File: config.mk
export PLATFORM = asap7
export DESIGN_NAME = mem_arbiter
export DESIGN_NICKNAME = d
export VERILOG_FILES = /design/src/rtl/mem_arbiter_pkg.sv /design/src/rtl/mem_arbiter_arb_select.sv /design/src/rtl/mem_arbiter.sv
export SDC_FILE = /design/constraint.sdc
export NUM_CORES = 1
export LEC_CHECK = 0
export BUFFER_PORTS_ARGS = -buffer_cell BUFx2_ASAP7_75t_R
export CORE_UTILIZATION = 50
export CORNER = BC
export CTS_CLUSTER_SIZE = 16
export DETAILED_ROUTE_END_ITERATION = 7
export MAX_ROUTING_LAYER = M5
export PLACE_DENSITY = 0.84
export SYNTH_ARGS = -nofsm -noshare
export SYNTH_HDL_FRONTEND = slang
export SYNTH_HIERARCHICAL = 1
export SYNTH_MINIMUM_KEEP_SIZE = 0
export SYNTH_SLANG_ARGS = --single-unit
File: constraint.sdc
# times in ps, capacitances in fF
create_clock -name clock -period 440 [get_ports clock]
set_input_delay 22 -clock clock [delete_from_list [all_inputs] [get_ports clock]]
set_output_delay 22 -clock clock [all_outputs]
set_load 1 [all_outputs]
File: src/rtl/mem_arbiter_pkg.sv
// Shared types and constants for the external memory-port arbiter.
package mem_arbiter_pkg;

    typedef logic [31:0] regval_t;

    typedef enum logic [1:0] {
        IDLE,
        ISSUE,
        WAIT_READ,
        RESPOND
    } arb_state_t;

    localparam int ReqFetch = 0;
    localparam int ReqRead  = 1;
    localparam int ReqWrite = 2;

endpackage

File: src/rtl/mem_arbiter_arb_select.sv
// Combinational priority picker: starved requesters first, then highest index.
module mem_arbiter_arb_select #(
    parameter int NR_REQ = 3,
    parameter int IDX_W  = 2
) (
    input  logic [NR_REQ-1:0] enable,
    input  logic [NR_REQ-1:0] starved,
    output logic [NR_REQ-1:0] grant,
    output logic [IDX_W-1:0]  index
);

    logic [NR_REQ-1:0] starved_enabled;
    logic [NR_REQ-1:0] pool;

    assign starved_enabled = enable & starved;
    // Only fall back to plain priority when nobody pending is starved.
    assign pool = (|starved_enabled) ? starved_enabled : enable;

    always_comb begin
        grant = '0;
        index = '0;
        for (int i = 0; i < NR_REQ; i++) begin
            if (pool[i]) begin
                grant    = '0;
                grant[i] = 1'b1;
                index    = IDX_W'(i);
            end
        end
    end

endmodule

File: src/rtl/mem_arbiter.sv
// Shares one external memory port between fetch, load and store requesters,
// one transaction at a time, with fixed priority plus a starvation override.
module mem_arbiter
    import mem_arbiter_pkg::*;
#(
    parameter int NR_REQ       = 3,
    parameter int STARVE_LIMIT = 4,
    parameter int WIDTH        = $bits(regval_t)
) (
    input  logic                           clock,
    input  logic                           reset_n,
    input  logic [NR_REQ-1:0]              req_enable,
    input  logic [NR_REQ-1:0]              req_write,
    input  logic [NR_REQ-1:0][WIDTH-1:0]   req_address,
    input  logic [NR_REQ-1:0][WIDTH-1:0]   req_data,
    output logic [NR_REQ-1:0]              rsp_valid,
    output logic [WIDTH-1:0]               rsp_data,
    output logic                           mem_read,
    output logic                           mem_write,
    output logic [WIDTH-1:0]               mem_address,
    output logic [WIDTH-1:0]               mem_writedata,
    input  logic                           mem_waitrequest,
    input  logic                           mem_readdatavalid,
    input  logic [WIDTH-1:0]               mem_readdata
);

    localparam int IDX_W = (NR_REQ > 1) ? $clog2(NR_REQ) : 1;
    localparam int CNT_W = $clog2(STARVE_LIMIT + 1);
    localparam logic [CNT_W-1:0]  LIMIT = CNT_W'(STARVE_LIMIT);
    localparam logic [NR_REQ-1:0] ONE   = NR_REQ'(1);

    arb_state_t        state_reg;
    logic [IDX_W-1:0]  grant_reg;
    logic              write_reg;
    logic              aborted_reg;
    logic [NR_REQ-1:0] starved;
    logic [NR_REQ-1:0] sel_grant;
    logic [IDX_W-1:0]  sel_index;
    logic [NR_REQ-1:0] grant_onehot;
    logic              abort_now;

    mem_arbiter_arb_select #(
        .NR_REQ (NR_REQ),
        .IDX_W  (IDX_W)
    ) u_select (
        .enable  (req_enable),
        .starved (starved),
        .grant   (sel_grant),
        .index   (sel_index)
    );

    assign grant_onehot = ONE << grant_reg;
    // A granted requester that drops its enable mid-transaction loses its response.
    assign abort_now = aborted_reg | ~req_enable[grant_reg];

    for (genvar gi = 0; gi < NR_REQ; gi++) begin : g_starve
        logic [CNT_W-1:0] count_reg;

        always_ff @(posedge clock or negedge reset_n) begin
            if (!reset_n) begin
                count_reg <= '0;
            end else if (!req_enable[gi]) begin
                count_reg <= '0;
            end else if (state_reg == IDLE) begin
                if (sel_grant[gi]) begin
                    count_reg <= '0;
                end else if (count_reg < LIMIT) begin
                    count_reg <= count_reg + 1'b1;
                end
            end
        end

        assign starved[gi] = (count_reg >= LIMIT);
    end

    always_ff @(posedge clock or negedge reset_n) begin
        if (!reset_n) begin
            state_reg     <= IDLE;
            grant_reg     <= '0;
            write_reg     <= 1'b0;
            aborted_reg   <= 1'b0;
            rsp_valid     <= '0;
            rsp_data      <= '0;
            mem_read      <= 1'b0;
            mem_write     <= 1'b0;
            mem_address   <= '0;
            mem_writedata <= '0;
        end else begin
            rsp_valid <= '0;
            case (state_reg)
                IDLE: begin
                    if (|req_enable) begin
                        grant_reg     <= sel_index;
                        write_reg     <= req_write[sel_index];
                        aborted_reg   <= 1'b0;
                        mem_address   <= req_address[sel_index];
                        mem_writedata <= req_data[sel_index];
                        mem_write     <= req_write[sel_index];
                        mem_read      <= ~req_write[sel_index];
                        state_reg     <= ISSUE;
                    end
                end
                ISSUE: begin
                    aborted_reg <= abort_now;
                    if (!mem_waitrequest) begin
                        mem_read  <= 1'b0;
                        mem_write <= 1'b0;
                        if (write_reg) begin
                            rsp_valid <= abort_now ? '0 : grant_onehot;
                            state_reg <= RESPOND;
                        end else if (mem_readdatavalid) begin
                            if (!abort_now) begin
                                rsp_valid <= grant_onehot;
                                rsp_data  <= mem_readdata;
                            end
                            state_reg <= RESPOND;
                        end else begin
                            state_reg <= WAIT_READ;
                        end
                    end
                end
                WAIT_READ: begin
                    aborted_reg <= abort_now;
                    if (mem_readdatavalid) begin
                        if (!abort_now) begin
                            rsp_valid <= grant_onehot;
                            rsp_data  <= mem_readdata;
                        end
                        state_reg <= RESPOND;
                    end
                end
                RESPOND: begin
                    state_reg <= IDLE;
                end
                default: begin
                    state_reg <= IDLE;
                end
            endcase
        end
    end

endmodule

# After elaboration in Yosys (flattened, before gate mapping)
# Cells that the tools add are included.
dict set report word_totals {
  register_bits 116
  inputBits 234
  output_inout_bits 101
  wordCells 106
}
dict set report op_classes {
  add_sub_neg 3
  magnitude_cmp 8
  n_eq_ne 13
  shift 1
  muxes 49
  n_bitwise 4
  n_reduce_logical 15
}
# operator n
set ops {}
lappend ops {{32-bit 2-to-1 mux} 6}
lappend ops {{32-bit binary-select mux with 2-bit select} 2}
lappend ops {{32-bit one-hot mux with 2 select lines} 1}
lappend ops {{3-bit 2-to-1 mux} 18}
lappend ops {{1-bit 2-to-1 mux} 10}
lappend ops {{2-bit 2-to-1 mux} 5}
lappend ops {{2-bit AND reduction} 5}
lappend ops {{3-bit by 1-bit adder with 3-bit output (second input constant)} 3}
lappend ops {{3-bit greater-or-equal comparator (second input constant)} 3}
lappend ops {{3-bit less-than comparator (second input constant)} 3}
lappend ops {{3-bit by 1-bit inequality test with 1-bit output (second input constant)} 3}
lappend ops {{3-bit AND reduction} 3}
lappend ops {{2-bit by 1-bit inequality test with 1-bit output (second input constant)} 4}
lappend ops {{2-bit one-hot mux with 4 select lines} 1}
lappend ops {{2-bit by 3-bit less-than comparator with 1-bit output (second input constant)} 2}
lappend ops {{2-bit inequality test (second input constant)} 3}
lappend ops {{1-bit one-hot mux with 2 select lines} 3}
lappend ops {{3-bit one-hot mux with 2 select lines} 1}
lappend ops {{2-bit nonzero test} 3}
lappend ops {{3-bit OR reduction} 2}
lappend ops {{1-bit binary-select mux with 2-bit select} 2}
lappend ops {{2-bit == test (second input constant)} 2}
lappend ops {{3-bit AND} 1}
lappend ops {{1-bit by 2-bit << shifter with 3-bit output (first input constant)} 1}
lappend ops {{5 further kinds} 6}

# Longest topological paths before layout
# Gate-level depths: netlist of run 1.
dict set report logic_depth {
  ltp_word 11
  ltp_mapped 11
  depth_no_buf 8
}

# By module
# The synthesis of run 1 kept the hierarchy.
# module instances cells_per_inst area_each_um2 seq_area_each_um2
set by_module_without_submodules {}
lappend by_module_without_submodules {mem_arbiter 1 691 93.808 43.973}
lappend by_module_without_submodules {mem_arbiter_arb_select 1 12 1.181 0.000}

# Worst setup path before layout of run 1
# OpenSTA, ideal clock, no wires.
dict set report synth_path {
  path_kind {register -> register}
  start {register g_starve[0].count_reg[2]}
  end {register write_reg}
  setup_time_ps 14.7
  t_arrival_ps 235.6
  t_required_ps 425.3
  path_slack_ps 189.7
  stages_incl_launch_ff 11
  n_path_buf 2
  period_less_slack_ps 250.3
  path_cell_list {DFFASRHQNx1 > INVx1 > AOI22x1 > OA21x2 > BUFx2 > INVx1 > AND2x2 > BUFx2 > AOI22x1 > NAND2x1 > OA21x2}
}
dict set report synth_between {
  elab_cells_between_ends 8
  cone_classes {order compare: 1; mux: 5; bitwise: 1; reduce/logical: 1}
}
# item line_no
set synth_lines {}
lappend synth_lines {{start: declaration} mem_arbiter.sv:57} ;# logic [CNT_W-1:0] count_reg;
lappend synth_lines {{start signal: assignment} mem_arbiter.sv:68} ;# count_reg <= count_reg + 1'b1;
lappend synth_lines {{3-bit greater-or-equal comparator} mem_arbiter.sv:73} ;# assign starved[gi] = (count_reg >= LIMIT);
lappend synth_lines {{3-bit AND} mem_arbiter_arb_select.sv:15} ;# assign starved_enabled = enable & starved;
lappend synth_lines {{3-bit OR reduction} mem_arbiter_arb_select.sv:17} ;# assign pool = (|starved_enabled) ? starved_enabled : enable;
lappend synth_lines {{3-bit 2-to-1 mux} mem_arbiter_arb_select.sv:17}
lappend synth_lines {{2-bit 2-to-1 mux} mem_arbiter_arb_select.sv:23} ;# if (pool[i]) begin
lappend synth_lines {{net sel_index[1]} mem_arbiter.sv:38} ;# logic [IDX_W-1:0] sel_index;
lappend synth_lines {{1-bit binary-select mux with 2-bit select} mem_arbiter.sv:94} ;# write_reg <= req_write[sel_index];
lappend synth_lines {{1-bit 2-to-1 mux (not written as such)} mem_arbiter.sv:94}
lappend synth_lines {{end signal: assignment} mem_arbiter.sv:94}
lappend synth_lines {{end: declaration} mem_arbiter.sv:34} ;# logic write_reg;
# The timed path passes the listed nets, and every way through them passes these cells. The select of a mux whose other input is x is not followed.
# A chain may end at the register's enable or synchronous reset.

# Worst setup path in the final report of run 1
dict set report layout_path {
  start {register g_starve[0].count_reg[2]}
  end {register mem_writedata[0]}
}
dict set report layout_between {
  elab_chain_cells 8
}
# item line_no
set layout_lines {}
lappend layout_lines {{3-bit greater-or-equal comparator *} mem_arbiter.sv:73}
lappend layout_lines {{3-bit AND *} mem_arbiter_arb_select.sv:15}
lappend layout_lines {{3-bit OR reduction *} mem_arbiter_arb_select.sv:17}
lappend layout_lines {{3-bit 2-to-1 mux *} mem_arbiter_arb_select.sv:17}
lappend layout_lines {{1-bit 2-to-1 mux} mem_arbiter_arb_select.sv:23}
lappend layout_lines {{2-bit 2-to-1 mux *} mem_arbiter_arb_select.sv:23}
lappend layout_lines {{32-bit binary-select mux with 2-bit select *} mem_arbiter.sv:97} ;# mem_writedata <= req_data[sel_index];
lappend layout_lines {{32-bit 2-to-1 mux (not written as such) *} mem_arbiter.sv:97}
lappend layout_lines {{end signal: assignment} mem_arbiter.sv:97}
lappend layout_lines {{end: declaration} mem_arbiter.sv:21} ;# output logic [WIDTH-1:0] mem_writedata,
# Mark *: on every way between the ends. The rest lies on a longest branch, timed or not. The select of a mux whose other input is x is not followed.

==> results of run 1 <==
[area by class of cell]
cell class | instances | area share [%]
Tap cell | 100 | 1.95
Tie cell | 116 | 3.40
Clock inverter | 5 | 0.293
Sequential cell | 116 | 29.4
Inverter | 128 | 3.77
Clock buffer | 26 | 3.26
Multi-Input combinational cell | 402 | 27.3
Timing Repair Buffer | 623 | 30.6
[worst register-to-register path, stage delays in order, from the launching register on]
cell and delay, ps:
DFFASRHQNx1 54, INVx1 26, AOI22x1 14, OA21x2 37, INVx1 56, AND3x1 71, BUFx6f 36, AO221x1 36
BUFx2 15
[stage by stage]
stage          worst slack, ps  utilization, %
2_1_floorplan              190               -
6_report                  81.0            80.7
3_5_place_dp               111            66.7
5_1_grt                   72.5            80.7
3_3_place_gp               117            66.7
4_1_cts                   96.0            79.3
[kinds of logic (layout without fill, tap and decap cells)]
family / Yosys count / in the layout / share of synthesized area (%)
other: 1 / 116 / 0.0460
and+or+nand+nor: 186 / 186 / 17.4
AOI/OAI and AO/OA: 215 / 215 / 25.4
xor gates and xnor gates: 1 / 1 / 0.169
buffers and inverters: 184 / 782 / 10.7
DFF: 116 / 116 / 46.3
[cell usage after synthesis]
master / count
AND4x1: 3
AND3x1: 53
AO21x1: 73
NAND2x1: 5
AND2x2: 70
OA21x2: 58
BUFx4f: 5
NOR2x2: 1
AO221x1: 67
OR4x1: 1
OR2x2: 2
XNOR2x2: 1
INVx3: 1
OR3x2: 1
DFFASRHQNx1: 116
AOI22x1: 2
AOI21x1: 7
INVx1: 127
BUFx2: 44
AND5x1: 3
OAI21x1: 5
OR3x1: 40
NOR2x1: 3
TIEHIx1: 1
OA211x2: 3
AND3x2: 4
BUFx6f: 2
BUFx3: 5
[power by group through the flow]
stage	Combinational (mW)	Clock (mW)	Sequential, mW
after floorplan	0.662	0	0.702
after global placement	0.913	0	0.716
after detailed placement	0.922	0	0.718
after CTS	1.08	0.481	0.712
after global routing	1.16	0.497	0.722
final	1.12	0.482	0.716
[per-layer routing]
metal / wire length (um) / vias to the layer above
M1: - / 3689
M7: 0 / -
M4: 519 / 226
M2: 909 / 5093
M3: 1600 / 1106
M5: 236 / 0
M6: 0 / 0
[final timing paths]
path / endpoint / slack (ps) / cells after the start
max: mem_writedata[0]$_DFFE_PN0P_ / 81 / 8
min: write_reg$_DFFE_PN0P_ / 2 / 5
max reg2reg: mem_writedata[0]$_DFFE_PN0P_ / 81 / 8
min reg2reg: rsp_data[13]$_DFFE_PN0P_ / 49 / 2
max in group asynchronous: rsp_data[6]$_DFFE_PN0P_ / 383 / 4
min in group asynchronous: aborted_reg$_DFFE_PN0P_ / 6 / 4
==> flow_summary.json, run 1 <==
{
  "total_power_mw": 2.32,
  "leakagePower_nw": 74.6,
  "top_regs": "mem_address (32), mem_writedata (32), rsp_data (32)",
  "critPathMostFrequentCell": "INVx1",
  "dieArea_um2": 249,
  "worst_pin_slew_ps": 213,
  "final_cells": 1516,
  "fp.dieW_um": 15.8,
  "path_class": "register to register",
  "ys_warn_count": 33,
  "routedWlPerCell_um": 2.15,
  "status": "finished clean",
  "rsz0062_at_grt": "no",
  "grt_pass1_vias": 9453,
  "grt_use_total_pct": 19.5,
  "start_util_pct": 51.3,
  "place.gp.congestion": 0.638,
  "cts_buffers": 17,
  "slowest_stage": "AND3x1",
  "yosys.area.top_type_share_pct": 46.3,
  "fill_cells": 735,
  "boundaryPins": 335,
  "r2r-start": "g_starve[0].count_reg[2]$_DFFE_PN0P_",
  "ant_nets": 0,
  "use_m2_pct": 30.7,
  "fin_crit_sh_pct": 81.6,
  "ys_ff_latch": 116,
  "num_antenna_cells": 0,
  "timing_max_transition_violations_final": 0,
  "path_clk_slew_ps": 11,
  "clk-insertion-delay-late_ps": 62,
  "fin_area_um2": 149,
  "synth_cell_type_count": 28,
  "critical_path.endpoint_type": "register",
  "irDropWorstVdd_mv": 6.18,
  "seq_area_frac_synth_pct": 46.3,
  "path_max_fanout": 35,
  "final_common_cell": "BUFx2",
  "drive_gt1_share_pct": 56.1,
  "cts_buffer_depth": 2,
  "hold_viol": 0,
  "postCtsHoldBufs": 247,
  "path_cells": "INVx1 > AOI22x1 > OA21x2 > INVx1 > AND3x1 > BUFx6f > AO221x1 > BUFx2",
  "pwr-share-comb_pct": 48.3,
  "dp_hpwl_mm": 1.97,
  "use_m4_pct": 5.15,
  "drv_cap": 0,
  "synth_area_leaders": "DFFASRHQNx1 (46%), AO221x1 (10%), AO21x1 (6.7%)",
  "ctsResizeCount": 0,
  "yosysTopAreaCell": "DFFASRHQNx1",
  "cp_top_family": "buffers and inverters",
  "vias": 10114,
  "place_inst": 1202,
  "core_um2": 185,
  "grt_pass1_wl_mm": 4.72,
  "p_clk_share_pct": 20.8,
  "root_buffer": "BUFx4",
  "p_seq_share_pct": 30.9,
  "cts_setup_buffers": 0,
  "syn_to_final_growth_pct": 57.3,
  "timing.fmax_mhz": 2790,
  "fp-row-count": 50,
  "fin_crit_ps": 359,
  "skew_ps": 3.37,
  "via_per_inst": 6.67,
  "die_y_um": 15.8,
  "holdWs_ps": 1.92,
  "grt-busiest-layer": "M3",
  "cts_tree": "done",
  "cp.arrival_ps": 405,
  "syn_area_um2": 95.0,
  "first_pass_iters": 5,
  "final_cell_mix": "BUFx2 (620), INVx1 (127), DFFASRHQNx1 (116), TIEHIx1 (116), AO21x1 (73)",
  "multiInputGateArea_um2": 40.8,
  "cp-start-kind": "register",
  "cp.required_ps": 486,
  "setup_tns_ps": 0,
  "synthCells": 703,
  "gr-usage-m3_pct": 31.1,
  "routed_wl_mm": 3.27,
  "hp-start": "req_write[0]",
  "portBuffers": 334,
  "p_int_mw": 1.56,
  "startpoint": "g_starve[0].count_reg[2]$_DFFE_PN0P_",
  "switching_share_pct": 32.8,
  "first_iter_violations": 288,
  "placed_area_um2": 123,
  "power_switching_mw": 0.760,
  "hp-class": "input pin to register",
  "grt_overflow_total": 0,
  "avgSynthCellArea_um2": 0.135,
  "powerDensity_mw_per_mm2": 15500,
  "cpPeakStageDelay_ps": 68,
  "seq_area_um2": 44.0,
  "drc": 0,
  "setup_viol": 0,
  "fin_nets": 1638,
  "critPathBufInv": 4,
  "clock_sinks": 116,
  "ctsHtreeMaxLevel": 4,
  "grt_max_degree": 70,
  "slew-limit-headroom_pct": 33.5
}
No activity file was read; power rests on OpenSTA's default activity.
==> run 2, diff against run 1 <==
Settings changed: CORE_UTILIZATION 50 to 49, PLACE_DENSITY 0.84 to 0.82.
Clock period 440 ps to 360 ps, I/O delays scaled along.
==> run 2 against run 1 <==
The run now ends with hold timing unresolved. Final cell count rose by 3.4%. Combinational power grew 24%. Non-clock buffer count up 48. Wire length is 6.9% higher. Sequential power up 23%. Die area is 1.8% higher. Via count is 5.1% higher. Largest cell class unchanged.
==> flow_summary.json, run 2 (synthesized netlist as in run 1, its figures left out) <==
{
  "hold_viol": 1,
  "fp.dieW_um": 15.9,
  "dp_hpwl_mm": 2.04,
  "grt_pass1_wl_mm": 4.72,
  "cp.arrival_ps": 370,
  "fin_nets": 1686,
  "drc": 0,
  "start_util_pct": 49.7,
  "cts_buffer_depth": 2,
  "hp-start": "req_enable[0]",
  "routedWlPerCell_um": 2.23,
  "hp-class": "input pin to register",
  "powerDensity_mw_per_mm2": 18600,
  "vias": 10627,
  "critical_path.endpoint_type": "register",
  "drv_cap": 0,
  "slew-limit-headroom_pct": 50.6,
  "wl_m2_um": 923,
  "route.m3.wl_mm": 1.73,
  "fp-row-count": 51,
  "via_per_inst": 6.78,
  "die_y_um": 15.9,
  "whs_endpoint": "g_starve[0].count_reg[2]$_DFFE_PN0P_",
  "cts_buffers": 17,
  "total_power_mw": 2.85,
  "status": "finished, violations left",
  "core_um2": 191,
  "boundaryPins": 335,
  "root_buffer": "BUFx4",
  "grt_use_total_pct": 19.2,
  "fill_cells": 726,
  "grt_max_degree": 66,
  "cts_tree": "done",
  "first_iter_violations": 301,
  "num_antenna_cells": 0,
  "ctsHtreeMaxLevel": 4,
  "timing_max_transition_violations_final": 0,
  "power_switching_mw": 0.978,
  "reg2reg_depth": 9,
  "portBuffers": 334,
  "setup_tns_ps": 0,
  "routed_wl_mm": 3.49,
  "path_class": "register to register",
  "p_clk_share_pct": 20.4,
  "switching_share_pct": 34.3,
  "ant_nets": 0,
  "reg2reg_to": "mem_writedata[22]$_DFFE_PN0P_",
  "first_pass_iters": 5,
  "top_regs": "mem_address (32), mem_writedata (32), rsp_data (32)",
  "rsz0062_at_grt": "no",
  "p_int_mw": 1.87,
  "setup_slack_ps": 39.1,
  "violations": "hold timing",
  "timing.fmax_mhz": 3120,
  "skew_ps": 7.10,
  "syn_to_final_growth_pct": 61.1,
  "grt_overflow_total": 0,
  "final_common_cell": "BUFx2",
  "path_clk_slew_ps": 12,
  "leakagePower_nw": 76.7,
  "clk-insertion-delay-late_ps": 63,
  "ctsResizeCount": 0,
  "cp-start-kind": "register",
  "clock_sinks": 116,
  "pre_cts_slack_ps": 74.1,
  "worstHoldPathCells": 5,
  "rrSetupSlack_ps": 39,
  "p_seq_share_pct": 30.8,
  "fin_crit_sh_pct": 89.1,
  "fin_crit_ps": 321,
  "place.gp.congestion": 0.657,
  "final_util_pct": 80.1,
  "wl_m4_um": 571,
  "setup_viol": 0,
  "worst_pin_slew_ps": 158,
  "path_max_fanout": 65,
  "pwr-share-comb_pct": 48.8,
  "holdWs_ps": -0.416,
  "r2r-start": "g_starve[1].count_reg[2]$_DFFE_PN0P_",
  "irDropWorstVdd_mv": 5.57,
  "dieArea_um2": 254,
  "drive_gt1_share_pct": 57.6,
  "grt_pass1_vias": 9583,
  "final_cell_mix": "BUFx2 (659), INVx1 (127), DFFASRHQNx1 (116), TIEHIx1 (116), AO21x1 (73)",
  "cp.required_ps": 409
}
[run 2: cell count changes in the layout (fill, tap and decap cells not counted)]
cell and change:
BUFx2 +39, BUFx3 +7, INVx3 +1, BUFx8 -2
INVx5 +3, BUFx12 -1, INVx4 +2, CKINVDCx5p33 +1
BUFx6f -1
[run 2: worst max-delay path by stage]
stage	startpoint	to	slack, ps	cells past startpoint
2_1_floorplan	g_starve[0].count_reg[2]$_DFFE_PN0P_	write_reg$_DFFE_PN0P_	110	10
3_3_place_gp	g_starve[1].count_reg[2]$_DFFE_PN0P_	write_reg$_DFFE_PN0P_	77	9
3_5_place_dp	g_starve[1].count_reg[2]$_DFFE_PN0P_	write_reg$_DFFE_PN0P_	74	9
5_1_grt	g_starve[1].count_reg[2]$_DFFE_PN0P_	mem_writedata[22]$_DFFE_PN0P_	37	9
4_1_cts	g_starve[1].count_reg[2]$_DFFE_PN0P_	mem_writedata[22]$_DFFE_PN0P_	66	9
6_report	g_starve[1].count_reg[2]$_DFFE_PN0P_	mem_writedata[22]$_DFFE_PN0P_	39	9
[run 2: power by group through the flow]
stage	Clock [mW]	Sequential [mW]	Combinational [mW]
after floorplan	0	0.858	0.809
after global placement	0	0.875	1.12
after detailed placement	0	0.878	1.13
after CTS	0.577	0.870	1.32
after global routing	0.597	0.886	1.43
final	0.580	0.878	1.39
[run 2: through the flow]
step,std cells,cell area [um^2]
2_1_floorplan,818,100
5_1_grt,1567,153
3_5_place_dp,1210,124
3_3_place_gp,1210,124
4_1_cts,1492,148
6_report,1567,153
[run 2: layer usage]
layer  track usage (%)  share of wire [%]  vias up
M7                   -                  0        -
M6                   -                  0        0
M4                6.07                 16      284
M2                29.7                 26     5305
M1                   -                  -     3786
M5                6.75                7.5        0
M3                30.0                 50     1252
[run 2: timing repair]
action,in CTS,in global routing
endpoints found under the hold margin,159,94
hold buffers,250,75
setup buffers,0,0
[run 2: area by class of cell]
cell class              count  area (um^2)  share of cell area, %
repair buffers            671         49.2                   32.1
flip-flops and latches    116         44.0                   28.7
multi-input cells         402         40.8                   26.7
inverters                 128         5.63                   3.68
tie cells                 116         5.07                   3.31
clock buffers              20         4.07                   2.66
well taps                 102         2.97                   1.94
clock inverters            12         1.31                  0.857
[run 2: critical path, stage by stage, from the launching register on]
cell         delay (ps)
DFFASRHQNx1          54
INVx1                20
INVx1                12
AOI21x1               7
OA21x2               40
INVx1                17
BUFx3                48
AO221x1              45
BUFx2                14
OA21x2               15
==> run 3, diff against run 2 <==
Settings changed: CORE_UTILIZATION 49 to 45, PLACE_DENSITY 0.82 to 0.8, SYNTH_HIERARCHICAL 1 to unset, SYNTH_MINIMUM_KEEP_SIZE 0 to unset.
==> run 3 against run 2 <==
Hold slack gained 1.1 ps. Sequential cell count unchanged. Largest cell class unchanged. Largest power group unchanged. The flow now finishes without violations. Final area up 1.1%. Global-route usage decreased by 2.3 points. Fmax rose by 18%.
==> flow_summary.json, run 3 <==
{
  "ant_nets": 0,
  "syn_to_final_growth_pct": 69.5,
  "fp-row-count": 52,
  "rsz0062_at_grt": "no",
  "ys_warn_count": 1,
  "setup_viol": 0,
  "rrSetupSlack_ps": 89,
  "via_per_inst": 6.64,
  "drive_gt1_share_pct": 62.3,
  "grt_pass1_vias": 9008,
  "cts_tree": "done",
  "critical_path.endpoint_type": "register",
  "routed_wl_mm": 3.28,
  "fin_crit_ps": 271,
  "synth.most_common_cell": "INVx1",
  "start_util_pct": 45.8,
  "worst_pin_slew_ps": 175,
  "powerDensity_mw_per_mm2": 20200,
  "setup_tns_ps": 0,
  "dieArea_um2": 264,
  "fp.dieW_um": 16.2,
  "total_power_mw": 3.13,
  "boundaryPins": 335,
  "root_buffer": "BUFx4",
  "cpPeakStageDelay_ps": 75,
  "grt_use_total_pct": 16.9,
  "cts_setup_buffers": 0,
  "leakagePower_nw": 77.7,
  "seq_area_frac_synth_pct": 48.2,
  "dp_hpwl_mm": 1.88,
  "yosys.area_share.adder_pct": 0,
  "multiInputGateArea_um2": 37.5,
  "cp_top_family": "compound AO/OA/AOI/OAI gates",
  "wl_m2_um": 900,
  "path_cells": "OA21x2 > OA21x2 > AO32x1 > BUFx2 > AO21x1 > BUFx2",
  "syn_area_um2": 91.2,
  "drc": 0,
  "ctsHtreeMaxLevel": 4,
  "worstHoldPathCells": 4,
  "vias": 10354,
  "status": "finished clean",
  "ys.flop_type": "DFFASRHQNx1",
  "drv_cap": 0,
  "portBuffers": 334,
  "timing_max_transition_violations_final": 0,
  "seq_area_um2": 44.0,
  "use_m4_pct": 5.17,
  "cp.required_ps": 405,
  "die_y_um": 16.2,
  "top_regs": "mem_address (32), mem_writedata (32), rsp_data (32)",
  "grt_overflow_total": 0,
  "path_max_fanout": 67,
  "placed_area_um2": 120,
  "holdWs_ps": 0.730,
  "clock_sinks": 116,
  "hp-class": "input pin to register",
  "avgSynthCellArea_um2": 0.146,
  "gr-usage-m3_pct": 25.8,
  "slew-limit-headroom_pct": 45.5,
  "worstSetupPathDepth": 6,
  "synth_common_cells": "INVx1 (117), DFFASRHQNx1 (116), OA21x2 (68), AO21x1 (55), NAND2x1 (40)",
  "ys_async_sr_fraction_pct": 100,
  "use_m2_pct": 26.0,
  "yosys.area.top_type_share_pct": 48.2,
  "reg2reg_depth": 6,
  "yosysTopAreaCell": "DFFASRHQNx1",
  "final_util_pct": 77.6,
  "timing.fmax_mhz": 3690,
  "hold_viol": 0,
  "first_pass_iters": 4,
  "final_common_cell": "BUFx2",
  "wl_m4_um": 455,
  "grt-busiest-layer": "M2",
  "fill_cells": 846,
  "fin_area_um2": 155,
  "final_cell_mix": "BUFx2 (728), INVx1 (117), DFFASRHQNx1 (116), TIEHIx1 (116), OA21x2 (68)",
  "synth_xor_area_share_pct": 0.176,
  "routedWlPerCell_um": 2.10,
  "cp.arrival_ps": 317,
  "irDropWorstVdd_mv": 7.56,
  "cts_buffers": 17,
  "clk-insertion-delay-late_ps": 62,
  "fin_crit_sh_pct": 75.3,
  "synth_area_leaders": "DFFASRHQNx1 (48%), OA21x2 (7.6%), INVx1 (5.6%)",
  "num_antenna_cells": 0,
  "slowest_stage": "OA21x2",
  "grt_pass1_wl_mm": 4.43,
  "path_class": "register to register",
  "cp-start-kind": "register",
  "cts_buffer_depth": 2,
  "synth_cell_type_count": 35,
  "synthCells": 625,
  "grt_max_degree": 68,
  "first_iter_violations": 186,
  "synth_comb_area_leader": "compound AO/OA/AOI/OAI gates",
  "synth_compound_area_share_pct": 33.4,
  "yosys.area_share.simple_pct": 7.46,
  "fin_nets": 1677,
  "skew_ps": 4.06,
  "place.gp.congestion": 0.612,
  "path_clk_slew_ps": 11,
  "ys_ff_latch": 116,
  "core_um2": 199,
  "critPathBufInv": 2,
  "route.m3.wl_mm": 1.65
}
-- run 3: cell count changes after synthesis, sizes merged, moves of 9 or more --
cell and change:
OA22 +9, OA21 +10, AO221 -58, AND2 -62
OR3 -33, NAND2 +35, AO222 +27, AO32 +32
INV -10, AO22 +31, AND3 -47
-- run 3: metrics by stage --
step                      cells  setup WS, ps
after floorplan             740           172
after detailed placement   1134          84.1
after global routing       1560          80.6
after global placement     1133          88.2
after CTS                  1400          94.4
final                      1560          88.7
-- run 3: area by class of cell --
type | count | share of cell area (%)
clock inverter | 10 | 0.914
tap | 104 | 1.96
multi-input combinational | 338 | 24.2
tie | 116 | 3.28
inverter | 118 | 3.35
clock buffer | 22 | 2.86
timing repair buffer | 736 | 35.0
sequential | 116 | 28.4
-- run 3: worst paths after layout --
path                                                            from                            end
worst max-delay path            g_starve[2].count_reg[2]$_DFFE_PN0P_  mem_writedata[24]$_DFFE_PN0P_
worst min-delay path                                 req_address[88]    mem_address[24]$_DFFE_PN0P_
worst max register to register  g_starve[2].count_reg[2]$_DFFE_PN0P_  mem_writedata[24]$_DFFE_PN0P_
worst min register to register               aborted_reg$_DFFE_PN0P_        aborted_reg$_DFFE_PN0P_
max in group asynchronous                                    reset_n    mem_address[25]$_DFFE_PN0P_
min in group asynchronous                                    reset_n    mem_address[30]$_DFFE_PN0P_
-- run 3: report_power, final --
part | switching (mW) | total [mW] | internal, mW | leakage (nW)
combinational | 0.651 | 1.59 | 0.939 | 58.9
clock | 0.241 | 0.603 | 0.363 | 4.99
sequential | 0.122 | 0.936 | 0.815 | 13.8
total | 1.01 | 3.13 | 2.12 | 77.7
-- run 3: logic make-up (layout without fill, tap and decap cells) --
logic type / count (synthesis) / count (layout)
AOI/OAI and AO/OA: 262 / 262
buffers and inverters: 170 / 886
DFF: 116 / 116
and+or+nand+nor: 75 / 75
other: 1 / 116
xor gates and xnor gates: 1 / 1
-- run 3: metal layers --
metal,vias to the layer above,part of all wire [%]
M1,3739,-
M2,5293,27
M3,1060,50
M4,262,14
M5,0,8.4
M6,0,0
M7,-,0
-- run 3: what timing repair did --
item	CTS	global route
endpoints found under the hold margin	144	68
hold buffers	234	160
resized for setup	0	0
endpoints found under the setup margin	0	0
-- run 3: tightest hold or removal path, delay by kind of cell --
family / cells / cell delay (ps)
AO/OA/AOI/OAI: 2 / 32
buffers and inverters: 2 / 23
